<file path="src/rtl/zx_key_serial_tx_pkg.sv">
// zx_kbd_pkg: shared widths, special key addresses, event record and FSM state codes
// for the CH446Q-style keyboard serial link transmitter.
package zx_kbd_pkg;
    localparam int AX_W   = 4;
    localparam int AY_W   = 3;
    localparam int ADDR_W = AY_W + AX_W;
    localparam logic [ADDR_W-1:0] KEY_MAGIC = 7'h58;
    localparam logic [ADDR_W-1:0] KEY_RESET = 7'h68;
    localparam logic [ADDR_W-1:0] KEY_PAUSE = 7'h78;
    typedef struct packed {
        logic [ADDR_W-1:0] addr;
        logic              on;
    } key_evt_t;
    localparam logic [2:0] ST_IDLE     = 3'd0;
    localparam logic [2:0] ST_BIT_LO   = 3'd1;
    localparam logic [2:0] ST_BIT_HI   = 3'd2;
    localparam logic [2:0] ST_DAT_SET  = 3'd3;
    localparam logic [2:0] ST_STB_HI   = 3'd4;
    localparam logic [2:0] ST_STB_HOLD = 3'd5;
    localparam logic [2:0] ST_GAP      = 3'd6;
    function automatic logic [ADDR_W-1:0] key_addr(input logic [AY_W-1:0] ay, input logic [AX_W-1:0] ax);
        return {ay, ax};
    endfunction
endpackage

</file>
<file path="src/rtl/zx_key_serial_tx_if.sv">
// zx_key_serial_tx_if: key-event valid/ready port.
//   ev_valid/ev_addr/ev_on driven by the producer (master), ev_ready by the transmitter (slave).
interface zx_key_serial_tx_if;
    logic       ev_valid;
    logic       ev_ready;
    logic [6:0] ev_addr;
    logic       ev_on;
    modport master (output ev_valid, output ev_addr, output ev_on, input ev_ready);
    modport slave  (input ev_valid, input ev_addr, input ev_on, output ev_ready);
endinterface

</file>
<file path="src/rtl/zx_key_serial_tx_fifo.sv">
// zx_evt_fifo: synchronous FIFO of key events.
//   clk, rst_in (async active-low clear), flush (sync clear, beats push/pop),
//   push/wdata, pop/rdata (rdata shows the head combinationally), full, empty, count.
module zx_evt_fifo
    import zx_kbd_pkg::*;
#(
    parameter int DEPTH = 8
) (
    input  logic                   clk,
    input  logic                   rst_in,
    input  logic                   flush,
    input  logic                   push,
    input  logic                   pop,
    input  key_evt_t               wdata,
    output key_evt_t               rdata,
    output logic                   full,
    output logic                   empty,
    output logic [$clog2(DEPTH):0] count
);
    localparam int AW = $clog2(DEPTH);
    key_evt_t mem [DEPTH];
    logic [AW-1:0] wptr, rptr;
    logic do_push, do_pop;
    assign full    = count == (AW+1)'(DEPTH);
    assign empty   = count == '0;
    assign do_push = push && !full && !flush;
    assign do_pop  = pop && !empty && !flush;
    assign rdata   = mem[rptr];
    always_ff @(posedge clk or negedge rst_in) begin
        if (!rst_in) begin
            wptr  <= '0;
            rptr  <= '0;
            count <= '0;
        end else if (flush) begin
            wptr  <= '0;
            rptr  <= '0;
            count <= '0;
        end else begin
            wptr  <= wptr + AW'(do_push);
            rptr  <= rptr + AW'(do_pop);
            count <= count + (AW+1)'(do_push) - (AW+1)'(do_pop);
        end
    end
    always_ff @(posedge clk) begin
        if (do_push) mem[wptr] <= wdata;
    end
endmodule

</file>
<file path="src/rtl/zx_key_serial_tx.sv">
// zx_key_serial_tx: queues key-switch events and serialises each as a DAT/SK/STB frame.
//   clk, rst_in (async active-low), ev (valid/ready event port), flush (drop queued events),
//   busy, fifo_count (queued events), DAT/SK/STB (registered serial link to the CPLD).
module zx_key_serial_tx
    import zx_kbd_pkg::*;
#(
    parameter int CLK_DIV    = 4,
    parameter int FIFO_DEPTH = 8,
    parameter int GAP_TICKS  = 2
) (
    input  logic                        clk,
    input  logic                        rst_in,
    zx_key_serial_tx_if.slave           ev,
    input  logic                        flush,
    output logic                        busy,
    output logic [$clog2(FIFO_DEPTH):0] fifo_count,
    output logic                        DAT,
    output logic                        SK,
    output logic                        STB
);
    localparam int DW = CLK_DIV > 1 ? $clog2(CLK_DIV) : 1;
    localparam int GW = GAP_TICKS > 1 ? $clog2(GAP_TICKS) : 1;
    key_evt_t head, evt, evt_n;
    logic full, empty, pop, tick, frame_end;
    logic [2:0] st, st_n, bit_q, bit_n;
    logic [DW-1:0] div;
    logic [GW-1:0] gcnt, gcnt_n;
    zx_evt_fifo #(.DEPTH(FIFO_DEPTH)) u_fifo (
        .clk   (clk),
        .rst_in(rst_in),
        .flush (flush),
        .push  (ev.ev_valid),
        .pop   (pop),
        .wdata (key_evt_t'({ev.ev_addr, ev.ev_on})),
        .rdata (head),
        .full  (full),
        .empty (empty),
        .count (fifo_count)
    );
    assign ev.ev_ready = rst_in && !full;
    assign busy        = st != ST_IDLE || !empty;
    assign tick        = div == DW'(CLK_DIV - 1);
    // The last gap tick doubles as the next frame's pop so frames run back to back.
    assign frame_end   = st == ST_IDLE || (tick && st == ST_GAP && gcnt == GW'(GAP_TICKS - 1));
    always_comb begin
        st_n   = st;
        bit_n  = bit_q;
        gcnt_n = gcnt;
        pop    = 1'b0;
        if (frame_end) begin
            pop   = !empty && !flush;
            st_n  = pop ? ST_BIT_LO : ST_IDLE;
            bit_n = 3'd6;
        end else if (tick) begin
            case (st)
                ST_BIT_LO:   st_n = ST_BIT_HI;
                ST_BIT_HI: begin
                    st_n  = bit_q == 3'd0 ? ST_DAT_SET : ST_BIT_LO;
                    bit_n = bit_q == 3'd0 ? bit_q : bit_q - 3'd1;
                end
                ST_DAT_SET:  st_n = ST_STB_HI;
                ST_STB_HI:   st_n = ST_STB_HOLD;
                ST_STB_HOLD: begin
                    st_n   = ST_GAP;
                    gcnt_n = '0;
                end
                ST_GAP:      gcnt_n = gcnt + GW'(1);
                default:     st_n = ST_IDLE;
            endcase
        end
        evt_n = pop ? head : evt;
    end
    // Outputs are registered from the next state so each pin changes exactly on a tick boundary.
    always_ff @(posedge clk or negedge rst_in) begin
        if (!rst_in) begin
            st    <= ST_IDLE;
            bit_q <= '0;
            gcnt  <= '0;
            div   <= '0;
            evt   <= '0;
            DAT   <= 1'b0;
            SK    <= 1'b0;
            STB   <= 1'b0;
        end else begin
            st    <= st_n;
            bit_q <= bit_n;
            gcnt  <= gcnt_n;
            evt   <= evt_n;
            div   <= (st == ST_IDLE || tick) ? '0 : div + DW'(1);
            SK    <= st_n == ST_BIT_HI;
            STB   <= st_n == ST_STB_HI;
            DAT   <= (st_n == ST_BIT_LO || st_n == ST_BIT_HI) ? evt_n.addr[bit_n] :
                     (st_n == ST_DAT_SET || st_n == ST_STB_HI || st_n == ST_STB_HOLD) ? evt_n.on : 1'b0;
        end
    end
endmodule

</file>
<file path="src/flat_wrapper.sv">
// flat-port wrapper written by rule: the top's interface ports become plain ports
module zx_key_serial_tx_flat import zx_kbd_pkg::*;
#(
    parameter int CLK_DIV    = 4,
    parameter int FIFO_DEPTH = 8,
    parameter int GAP_TICKS  = 2
)
  (clk, rst_in, flush, busy, fifo_count, DAT, SK, STB, ev_ev_valid, ev_ev_addr, ev_ev_on, ev_ev_ready);
  zx_key_serial_tx_if ev_i ();
  input  logic clk;
  input  logic rst_in;
  input  logic flush;
  output logic busy;
  output logic [$clog2(FIFO_DEPTH):0] fifo_count;
  output logic DAT;
  output logic SK;
  output logic STB;
  input wire logic [$bits(ev_i.ev_valid)-1:0] ev_ev_valid;
  input wire logic [$bits(ev_i.ev_addr)-1:0] ev_ev_addr;
  input wire logic [$bits(ev_i.ev_on)-1:0] ev_ev_on;
  output wire logic [$bits(ev_i.ev_ready)-1:0] ev_ev_ready;
  assign ev_i.ev_valid = ev_ev_valid;
  assign ev_i.ev_addr = ev_ev_addr;
  assign ev_i.ev_on = ev_ev_on;
  assign ev_ev_ready = ev_i.ev_ready;
  zx_key_serial_tx #(.CLK_DIV(CLK_DIV), .FIFO_DEPTH(FIFO_DEPTH), .GAP_TICKS(GAP_TICKS)) u_core (.clk(clk), .rst_in(rst_in), .ev(ev_i), .flush(flush), .busy(busy), .fifo_count(fifo_count), .DAT(DAT), .SK(SK), .STB(STB));
endmodule
</file>
<file path="config.mk">
export PLATFORM = asap7
export DESIGN_NAME = zx_key_serial_tx_flat
export DESIGN_NICKNAME = d
export VERILOG_FILES = /design/src/rtl/zx_key_serial_tx_pkg.sv /design/src/rtl/zx_key_serial_tx_if.sv /design/src/rtl/zx_key_serial_tx_fifo.sv /design/src/rtl/zx_key_serial_tx.sv /design/src/flat_wrapper.sv
export SDC_FILE = /design/constraint.sdc
export NUM_CORES = 1
export LEC_CHECK = 0
export BUFFER_PORTS_ARGS = -buffer_cell BUFx4_ASAP7_75t_R
export CORE_MARGIN = 1.5
export CORE_UTILIZATION = 62
export CORNER = BC
export CTS_CLUSTER_DIAMETER = 50
export CTS_CLUSTER_SIZE = 12
export DETAILED_ROUTE_END_ITERATION = 12
export PLACE_DENSITY_LB_ADDON = 0.2
export SETUP_SLACK_MARGIN = 2.0
export SYNTH_ARGS = -nofsm -noshare
export SYNTH_HDL_FRONTEND = slang
export SYNTH_SLANG_ARGS = --single-unit
</file>
<file path="constraint.sdc">
# times in ps, capacitances in fF
create_clock -name clk -period 370 [get_ports clk]
set_input_delay 55.5 -clock clk [delete_from_list [all_inputs] [get_ports clk]]
set_output_delay 55.5 -clock clk [all_outputs]
set_load 10 [all_outputs]
</file>
After elaboration in Yosys (flattened, before gate mapping):

Memory sizes are Yosys's and may differ from the RTL's.
Cells that the tools add are included.

* muxes and demuxes: 22
* bitwise operators: 1
* reduce and logical (&&, ||, !) cells: 23
* add/sub/neg operators: 7
* equal/unequal tests: 13
* order comparisons: 1

Operator list (number)
* $mux 3: 8
* $pmux 3 s6: 1
* $eq 3x3->1 const B: 5
* $eq 3x2->1 const B: 4
* $logic_and 1x1->1: 8
* $mux 8: 1
* $mux 1: 7
* $add 3x1->3: 2
* $eq 3x1->1 const B: 2
* $logic_not 3->1: 2
* $logic_or 1x1->1: 6
* $add 4x1->4: 1
* $eq 4x4->1 const B: 1
* $logic_not 4->1: 1
* $lt 3x4->1 const B: 1
* $mux 2: 2
* $mux 4: 1
* $sub 4x1->4: 1
* $bmux 1 s3: 1
* $logic_not 1->1: 3
* $reduce_and 3->1: 1
* $reduce_bool 3->1: 1
* $sub 3x1->3 const B: 1
* $add 2x1->2 const B: 1
* 5 further kinds: 5

* memory bits (writable): 64
* input port bits: 12
* register bits: 30
* output and inout port bits: 9
* memories: 1
* logic and storage cells: 80

Memory list
* u_core.u_fifo.mem: words 8, width 8, rd ports 1, clocked after memory_dff 0, wr ports 1, RTL line zx_key_serial_tx_fifo.sv:21 `key_evt_t mem [DEPTH];`

Logic depth before layout (Yosys ltp):

Gate-level depths: netlist (run 1).

* word-level depth: 10
* gate-level depth with buffers: 10
* mapped depth without buffers: 9

Modules after synthesis:

A second synthesis (run 1) with hierarchy kept.

* cells, all modules: 535
* area, all modules: 71.092 um^2

By module, submodules not included
* zx_evt_fifo: times used 1, sequential area each 22.453 um^2, cells each 417, area an instance 54.208 um^2
* zx_key_serial_tx: times used 1, sequential area each 7.582 um^2, cells each 118, area an instance 16.884 um^2

Worst setup path after synthesis (run 1):

OpenSTA, ideal clock, no wires.

* path kind: reg-to-reg
* start: register u_core.st[1]
* end: register u_core.u_fifo.count[2]
* buffers on the path: 1
* cell stages (with the launch flop): 11
* library setup time: 14.7 ps
* required time: 355.3 ps
* slack: 87.6 ps
* arrival: 267.8 ps
* period minus slack after synthesis: 282.4 ps
* cells stage by stage: DFFASRHQNx1 > BUFx6f > OR5x1 > AOI21x1 > AND3x1 > AO21x1 > NAND2x1 > FAx1 > XNOR2x2 > XNOR2x2 > AND2x2

* longest elaborated chain between the ends: 9
* elaborated cells on any way between the ends: 10
* classes of those cells: 1 x add/sub; 1 x eq/ne; 2 x mux; 6 x reduce/logical

Ends and longest elaborated chain
* from (decl): RTL line zx_key_serial_tx.sv:25 `logic [2:0] st, st_n, bit_q, bit_n;`
* from (signal assigned): RTL line zx_key_serial_tx.sv:85 `st <= st_n;`
* $eq 3x3->1: RTL line zx_key_serial_tx.sv:44 `assign frame_end = st == ST_IDLE || (tick && st == ST_GAP && gcnt == GW'(GAP_TICKS - 1));`
* $logic_and 1x1->1 (2 in a row): RTL line zx_key_serial_tx.sv:44
* $logic_or 1x1->1 (*): RTL line zx_key_serial_tx.sv:44
* $mux 1 (*): RTL line zx_key_serial_tx.sv:50 `if (frame_end) begin`
* $logic_and 1x1->1 (*) (2 in a row): RTL line zx_key_serial_tx_fifo.sv:27 `assign do_pop = pop && !empty && !flush;`
* $sub 4x1->4 (*): RTL line zx_key_serial_tx_fifo.sv:41 `count <= count + (AW+1)'(do_push) - (AW+1)'(do_pop);`
* $mux 4 (*): RTL line zx_key_serial_tx_fifo.sv:34 `end else if (flush) begin`
* to (signal assigned): RTL line zx_key_serial_tx_fifo.sv:41
* to (decl): RTL line zx_key_serial_tx_fifo.sv:18 `output logic [$clog2(DEPTH):0] count`

Mark *: on every way between the ends. The rest lies on a longest branch, timed or not.
A chain may end at the register's enable or synchronous reset.

Worst setup path in the final report (run 1):

Ends and elaborated chain as after synthesis.

==> results of run 1 <==
registers in the layout, indices dropped and copies added, names as in the netlist, 2 cells and up:
register	cells
u_core.u_fifo.mem	64
u_core.div	2
u_core.bit_q	3
u_core.u_fifo.count	4
u_core.u_fifo.rptr	3
u_core.st	3
u_core.u_fifo.wptr	3
u_core.evt	8
worst reg2reg max path, stage delays in order, from the launching register on:
cell and delay, ps:
DFFASRHQNx1 71, OR5x1 43, AOI21x1 36, AND3x1 38, AO21x1 17, NAND2x1 9
FAx1 18, XNOR2x2 29, XNOR2x2 20, AND2x2 14
path summary, 6_finish.rpt:
kind                                from                      to  cells after the start  slack [ps]
setup / recovery            u_core.st[1]  u_core.u_fifo.count[2]                      9          63
hold / removal                    rst_in  u_core.u_fifo.count[3]                      1           8
setup reg to reg            u_core.st[1]  u_core.u_fifo.count[2]                      9          63
hold reg to reg            u_core.evt[6]           u_core.evt[6]                      1          40
max in group asynchronous         rst_in           u_core.evt[0]                      1         342
min in group clk                   flush   u_core.u_fifo.wptr[2]                      2          17
cells in the final DEF (no fill, tap or decap), types with 4 or more instances in the layout:
cell type / count
AND4x1: 4
TIEHIx1: 30
NOR2x1: 39
NAND2x1: 66
OA21x2: 38
DFFHQNx1: 64
AO21x1: 54
OA211x2: 24
OR3x4: 5
OAI21x1: 7
BUFx4: 20
INVx1: 42
AOI21x1: 9
AND2x2: 26
BUFx2: 10
XNOR2x2: 10
OR3x1: 12
OR2x2: 7
DFFASRHQNx1: 30
AND3x1: 13
metrics by stage:
stage / setup slack, ps / power [mW]
after floorplan: 87.57 / 1.215
after global placement: 73.43 / 1.263
after detailed placement: 68.30 / 1.271
after CTS: 63.50 / 1.490
after global routing: 55.12 / 1.534
final: 63.16 / 1.489
power by group:
group | switching, mW | internal [mW] | total (mW)
sequential | 0.0970 | 0.531 | 0.628
clock | 0.132 | 0.0972 | 0.229
combinational | 0.295 | 0.337 | 0.631
total | 0.523 | 0.965 | 1.49
cell families (layout without fill, tap and decap cells):
group,after synthesis,after routing,synth area share (%)
and+or+nand+nor,185,185,24.84
buffers and inverters,76,81,6.864
DFF,94,94,43.77
AOI/OAI and AO/OA,140,140,21.33
other,1,30,0.06375
xor gates and xnor gates,12,12,2.826
adders and majority gates,1,1,0.2975
metal layers:
metal | part of all wire [%] | routed length, um | global-route usage, % | vias to the layer above
M7 | 0 | 0 | 0 | -
M6 | 0 | 0 | 0 | 0
M5 | 1.8 | 21 | 1.977 | 0
M4 | 7.5 | 87 | 1.968 | 20
M3 | 50 | 577 | 16.30 | 222
M2 | 41 | 469 | 18.91 | 2393
M1 | - | - | - | 1710
cell type report:
| type | count | area share [%] |
|---|---|---|
| multi-input cells | 338 | 46.19 |
| flip-flops and latches | 94 | 41.01 |
| repair buffers | 23 | 3.146 |
| well taps | 76 | 3.026 |
| inverters | 42 | 2.508 |
| clock buffers | 12 | 1.911 |
| tie cells | 30 | 1.792 |
| clock inverters | 4 | 0.4181 |
==> out/metrics.yaml, run 1 <==
status:
  status: "finished clean"
global_routing:
  first_global_vias: 4007
  grt-ovfl-total: 0
  grt_max_degree: 43
  grt_pass1_wl_um: 1906
  grt_usage_pct: 8.041
timing:
  setup_viol: 0
  finalHoldViolCount: 0
  fin_crit_sh_pct: 82.93
  fin_skew_ps: 4.824
  slew_viol_final: 0
  max_slew.worst_pin.slew_ps: 125.9
  min_period_ps: 306.8
  rsz0062_at_grt: "no"
  tns_ps: 0
  whs_ps: 7.632
  slew_headroom_pct: 60.65
  fmax_mhz: 3259
placed_design:
  dp_hpwl_um: 776.8
  placed_area_sq_um: 71.53
  dpl.cell_count: 603
  portBuffers: 20
  routabilityCongestion: 0.5282
final_layout:
  final_util_pct: 68.14
  design_area_sq_um: 73.24
  fill_cells: 596
  nets: 551
  stdcell_count: 619
  area_delta_synth_final_pct: 6.737
  drive_gt1_share_pct: 29.83
  diodes: 0
  seqCellArea_sq_um: 30.03
  multi_input_area_sq_um: 33.83
synth:
  synth_top_area_cell: "DFFHQNx1"
  synth_area_sq_um: 68.61
  synth_common_cells: "NAND2x1, DFFHQNx1, AO21x1"
  synth_area_leaders: "DFFHQNx1, DFFASRHQNx1, NAND2x1, AO21x1, OA21x2"
  async_flop_share_pct: 31.91
  synth_cell_types: 37
  synthCells: 509
  postSynthAreaPerCell_sq_um: 0.1348
  synth_flop_cell: "DFFHQNx1"
  synth_warnings: 1
  ys_ff_latch: 94
  synth_top_area_share_pct: 27.20
  synth_most_common_cell: "NAND2x1"
  yosysSeqAreaShare_pct: 43.77
detailed_routing:
  viasPerCell: 7.019
  drtAntennaViolNets: 0
  first_pass_iters: 4
  vias: 4345
  wl_per_cell_um: 1.866
  first_iter_violations: 111
  drc: 0
  totalWireLength_um: 1155
clocking:
  cts_setup_buffers: 0
  clockBufferDepth: 2
  cts.sinks: 94
  clock-root-buffer: "BUFx2"
  numCtsBuffers: 9
  cts_max_level: 3
  insertion_delay_ps: 51
  hold_buffers: 0
  cts_resized: 0
  cts_tree: "built"
  cts.reportedPaths.clkPinSlew_ps: 33
worst_setup_path:
  start_kind: "register"
  cp_slowest_cell: "DFFASRHQNx1"
  crit_fanout: 10
  endpoint_kind: "register"
  critPathMostFrequentCell: "XNOR2x2"
  path_delay_family: "simple AND/OR/NAND/NOR gates"
  worstPathCellList: "OR5x1, AOI21x1, AND3x1, AO21x1, NAND2x1, FAx1, XNOR2x2, XNOR2x2, AND2x2"
  critPathArrivalTime_ps: 345
  criticalPathCategory: "reg -> reg"
  path_buf_inv: 0
  cpPeakStageDelay_ps: 71
  required_ps: 408
floorplanning:
  io_pins: 21
  initial_core_util_pct: 63.84
  die_h_um: 13.52
  die-area_sq_um: 182.8
  die_x_um: 13.52
  core_area_sq_um: 107.5
  std_cell_rows: 38
pwr:
  leakage_nw: 43.73
  ir_drop_mv: 7.640
  power.density_nw_per_um2: 20330
worst_hold_path:
  hold_path_class: "in -> async"
job:
  maxCapViolCount: 0
Note: power is estimated with default switching activity, not from simulation.
==> run 2: changes to the inputs <==
- clock period: 370 -> 311 ps (I/O delays scaled with it)
==> out/metrics.yaml, run 2 (synthesis gave the netlist of run 1 again) <==
worst_setup_path:
  cpPeakStageDelay_ps: 59
  cp_slowest_cell: "DFFASRHQNx1"
  endpoint_kind: "register"
  rr_endpoint: "u_core.u_fifo.count[2]"
  reg2reg_from: "u_core.div[0]"
  crit_fanout: 9
  criticalPathCategory: "reg -> reg"
  critPathArrivalTime_ps: 312
  crit_end: "u_core.u_fifo.count[2]"
  critPathMostFrequentCell: "XNOR2x2"
  worst-r2r-cell-count: 10
  startpoint: "u_core.div[0]"
  r2r_setup_slack_ps: 35
  worstPathCellList: "OR5x1, AOI21x1, BUFx3, NAND2x2, AO21x1, NAND2x1, FAx1, XNOR2x2, XNOR2x2, AND2x2"
  start_kind: "register"
  required_ps: 347
clocking:
  cts_max_level: 3
  clockBufferDepth: 2
  numCtsBuffers: 9
  cts_tree: "built"
  cts.reportedPaths.clkPinSlew_ps: 31
  cts_resized: 0
  insertion_delay_ps: 51
  clock-root-buffer: "BUFx2"
  cts.sinks: 94
timing:
  tns_ps: 0
  max_slew.worst_pin.slew_ps: 122.3
  slew_viol_final: 0
  fin_skew_ps: 6.562
  setup_viol: 0
  rsz0062_at_grt: "no"
  finalHoldViolCount: 0
  fmax_mhz: 3628
  fin_crit_sh_pct: 88.63
  slew_headroom_pct: 61.79
  min_period_ps: 275.6
pwr:
  clock_power_share_pct: 14.1
  total_power_mw: 1.757
  leakage_nw: 44.58
  combPwrFrac_pct: 44.0
  p_sw_share_pct: 34.98
  power.density_nw_per_um2: 23770
  p_int_mw: 1.142
  ir_drop_mv: 11.32
  p_sw_uw: 614.6
  seq_power_share_pct: 42.0
detailed_routing:
  vias: 4326
  first_pass_iters: 4
  viasPerCell: 6.878
  first_iter_violations: 100
  totalWireLength_um: 1154
  drc: 0
  drtAntennaViolNets: 0
  wl_per_cell_um: 1.835
floorplanning:
  std_cell_rows: 38
  initial_core_util_pct: 63.84
  die-area_sq_um: 182.8
  die_h_um: 13.52
  io_pins: 21
  core_area_sq_um: 107.5
  die_x_um: 13.52
status:
  status: "finished clean"
final_layout:
  area_delta_synth_final_pct: 7.714
  design_area_sq_um: 73.91
  layout_common_cells: "NAND2x1, DFFHQNx1, AO21x1"
  drive_gt1_share_pct: 31.10
  fill_cells: 585
  top_regs: "u_core.u_fifo.mem (64), u_core.evt (8), u_core.u_fifo.count (4)"
  diodes: 0
  stdcell_count: 629
  final_common_cell: "NAND2x1"
  final_util_pct: 68.76
  nets: 561
  largest_register_ff_count: 64
  regMostFlops: "u_core.u_fifo.mem"
global_routing:
  grt-ovfl-total: 0
  grt_pass1_wl_um: 1868
  grt_max_degree: 43
  first_global_vias: 3991
  grt_usage_pct: 7.904
worst_hold_path:
  hold_path_class: "in -> reg"
job:
  maxCapViolCount: 0
placed_design:
  dp_hpwl_um: 784.5
  dpl.cell_count: 612
  portBuffers: 20
  routabilityCongestion: 0.5452
  placed_area_sq_um: 72.32
-- run 2: cell types whose count changed in the layout (fill, tap and decap cells not counted) --
cell    previous run  this run
BUFx12             1         2
BUFx3              3        12
INVx3              3         2
BUFx4f             0         1
INVx4              1         0
BUFx24             1         0
BUFx2             10        11
INVx2              0         1
-- run 2: cell type report --
class	count	area [sq um]	share of cell area, %
Clock inverter	3	0.2041	0.2762
Inverter	42	1.837	2.486
Timing Repair Buffer	33	3.164	4.281
Clock buffer	13	1.312	1.775
Tap cell	76	2.216	2.999
Multi-Input combinational cell	338	33.83	45.77
Tie cell	30	1.312	1.775
Sequential cell	94	30.03	40.64
-- run 2: worst min path at each step --
stage | start | to | cells after the start
2_1_floorplan | rst_in | u_core.DAT | 0
3_5_place_dp | u_core.evt[6] | u_core.evt[6] | 1
4_1_cts | rst_in | u_core.u_fifo.count[2] | 1
6_report | flush | u_core.u_fifo.wptr[2] | 2
5_1_grt | flush | u_core.u_fifo.wptr[2] | 2
3_3_place_gp | u_core.evt[6] | u_core.evt[6] | 1
-- run 2: metal layers --
| layer | GRT usage (%) | routed length (um) |
|---|---|---|
| M7 | 0 | 0 |
| M6 | 0 | 0 |
| M5 | 1.909 | 20 |
| M4 | 1.902 | 101 |
| M3 | 16.61 | 578 |
| M2 | 17.92 | 454 |
-- run 2: power by group through the flow --
stage	Clock, mW	Combinational (mW)	Sequential, mW
floorplan	0	0.711	0.735
global placement	0	0.763	0.752
detailed placement	0	0.770	0.754
CTS	0.252	0.773	0.738
global route	0.264	0.804	0.745
finish	0.247	0.772	0.737
-- run 2: worst max-delay path: cells and delay by family (launching register included) --
kind                       cells  cell delay [ps]
AOI/OAI and AO/OA              2               37
xor gates and xnor gates       2               44
adders and majority gates      1               16
buffers and inverters          1               24
DFF                            1               59
and+or+nand+nor                4               80
-- run 2: metrics by stage --
stage	setup WS (ps)	hold WS (ps)
after floorplan	28.57	29.75
after global placement	44.68	37.35
after detailed placement	40.73	37.97
after CTS	34.60	1.657
after global routing	24.95	4.150
final	35.35	8.801
-- run 2: repair_timing --
| action | in CTS | in global routing |
|---|---|---|
| hold buffers | 0 | 1 |
| hold endpoints to repair | 0 | 9 |
| setup buffers | 0 | 0 |
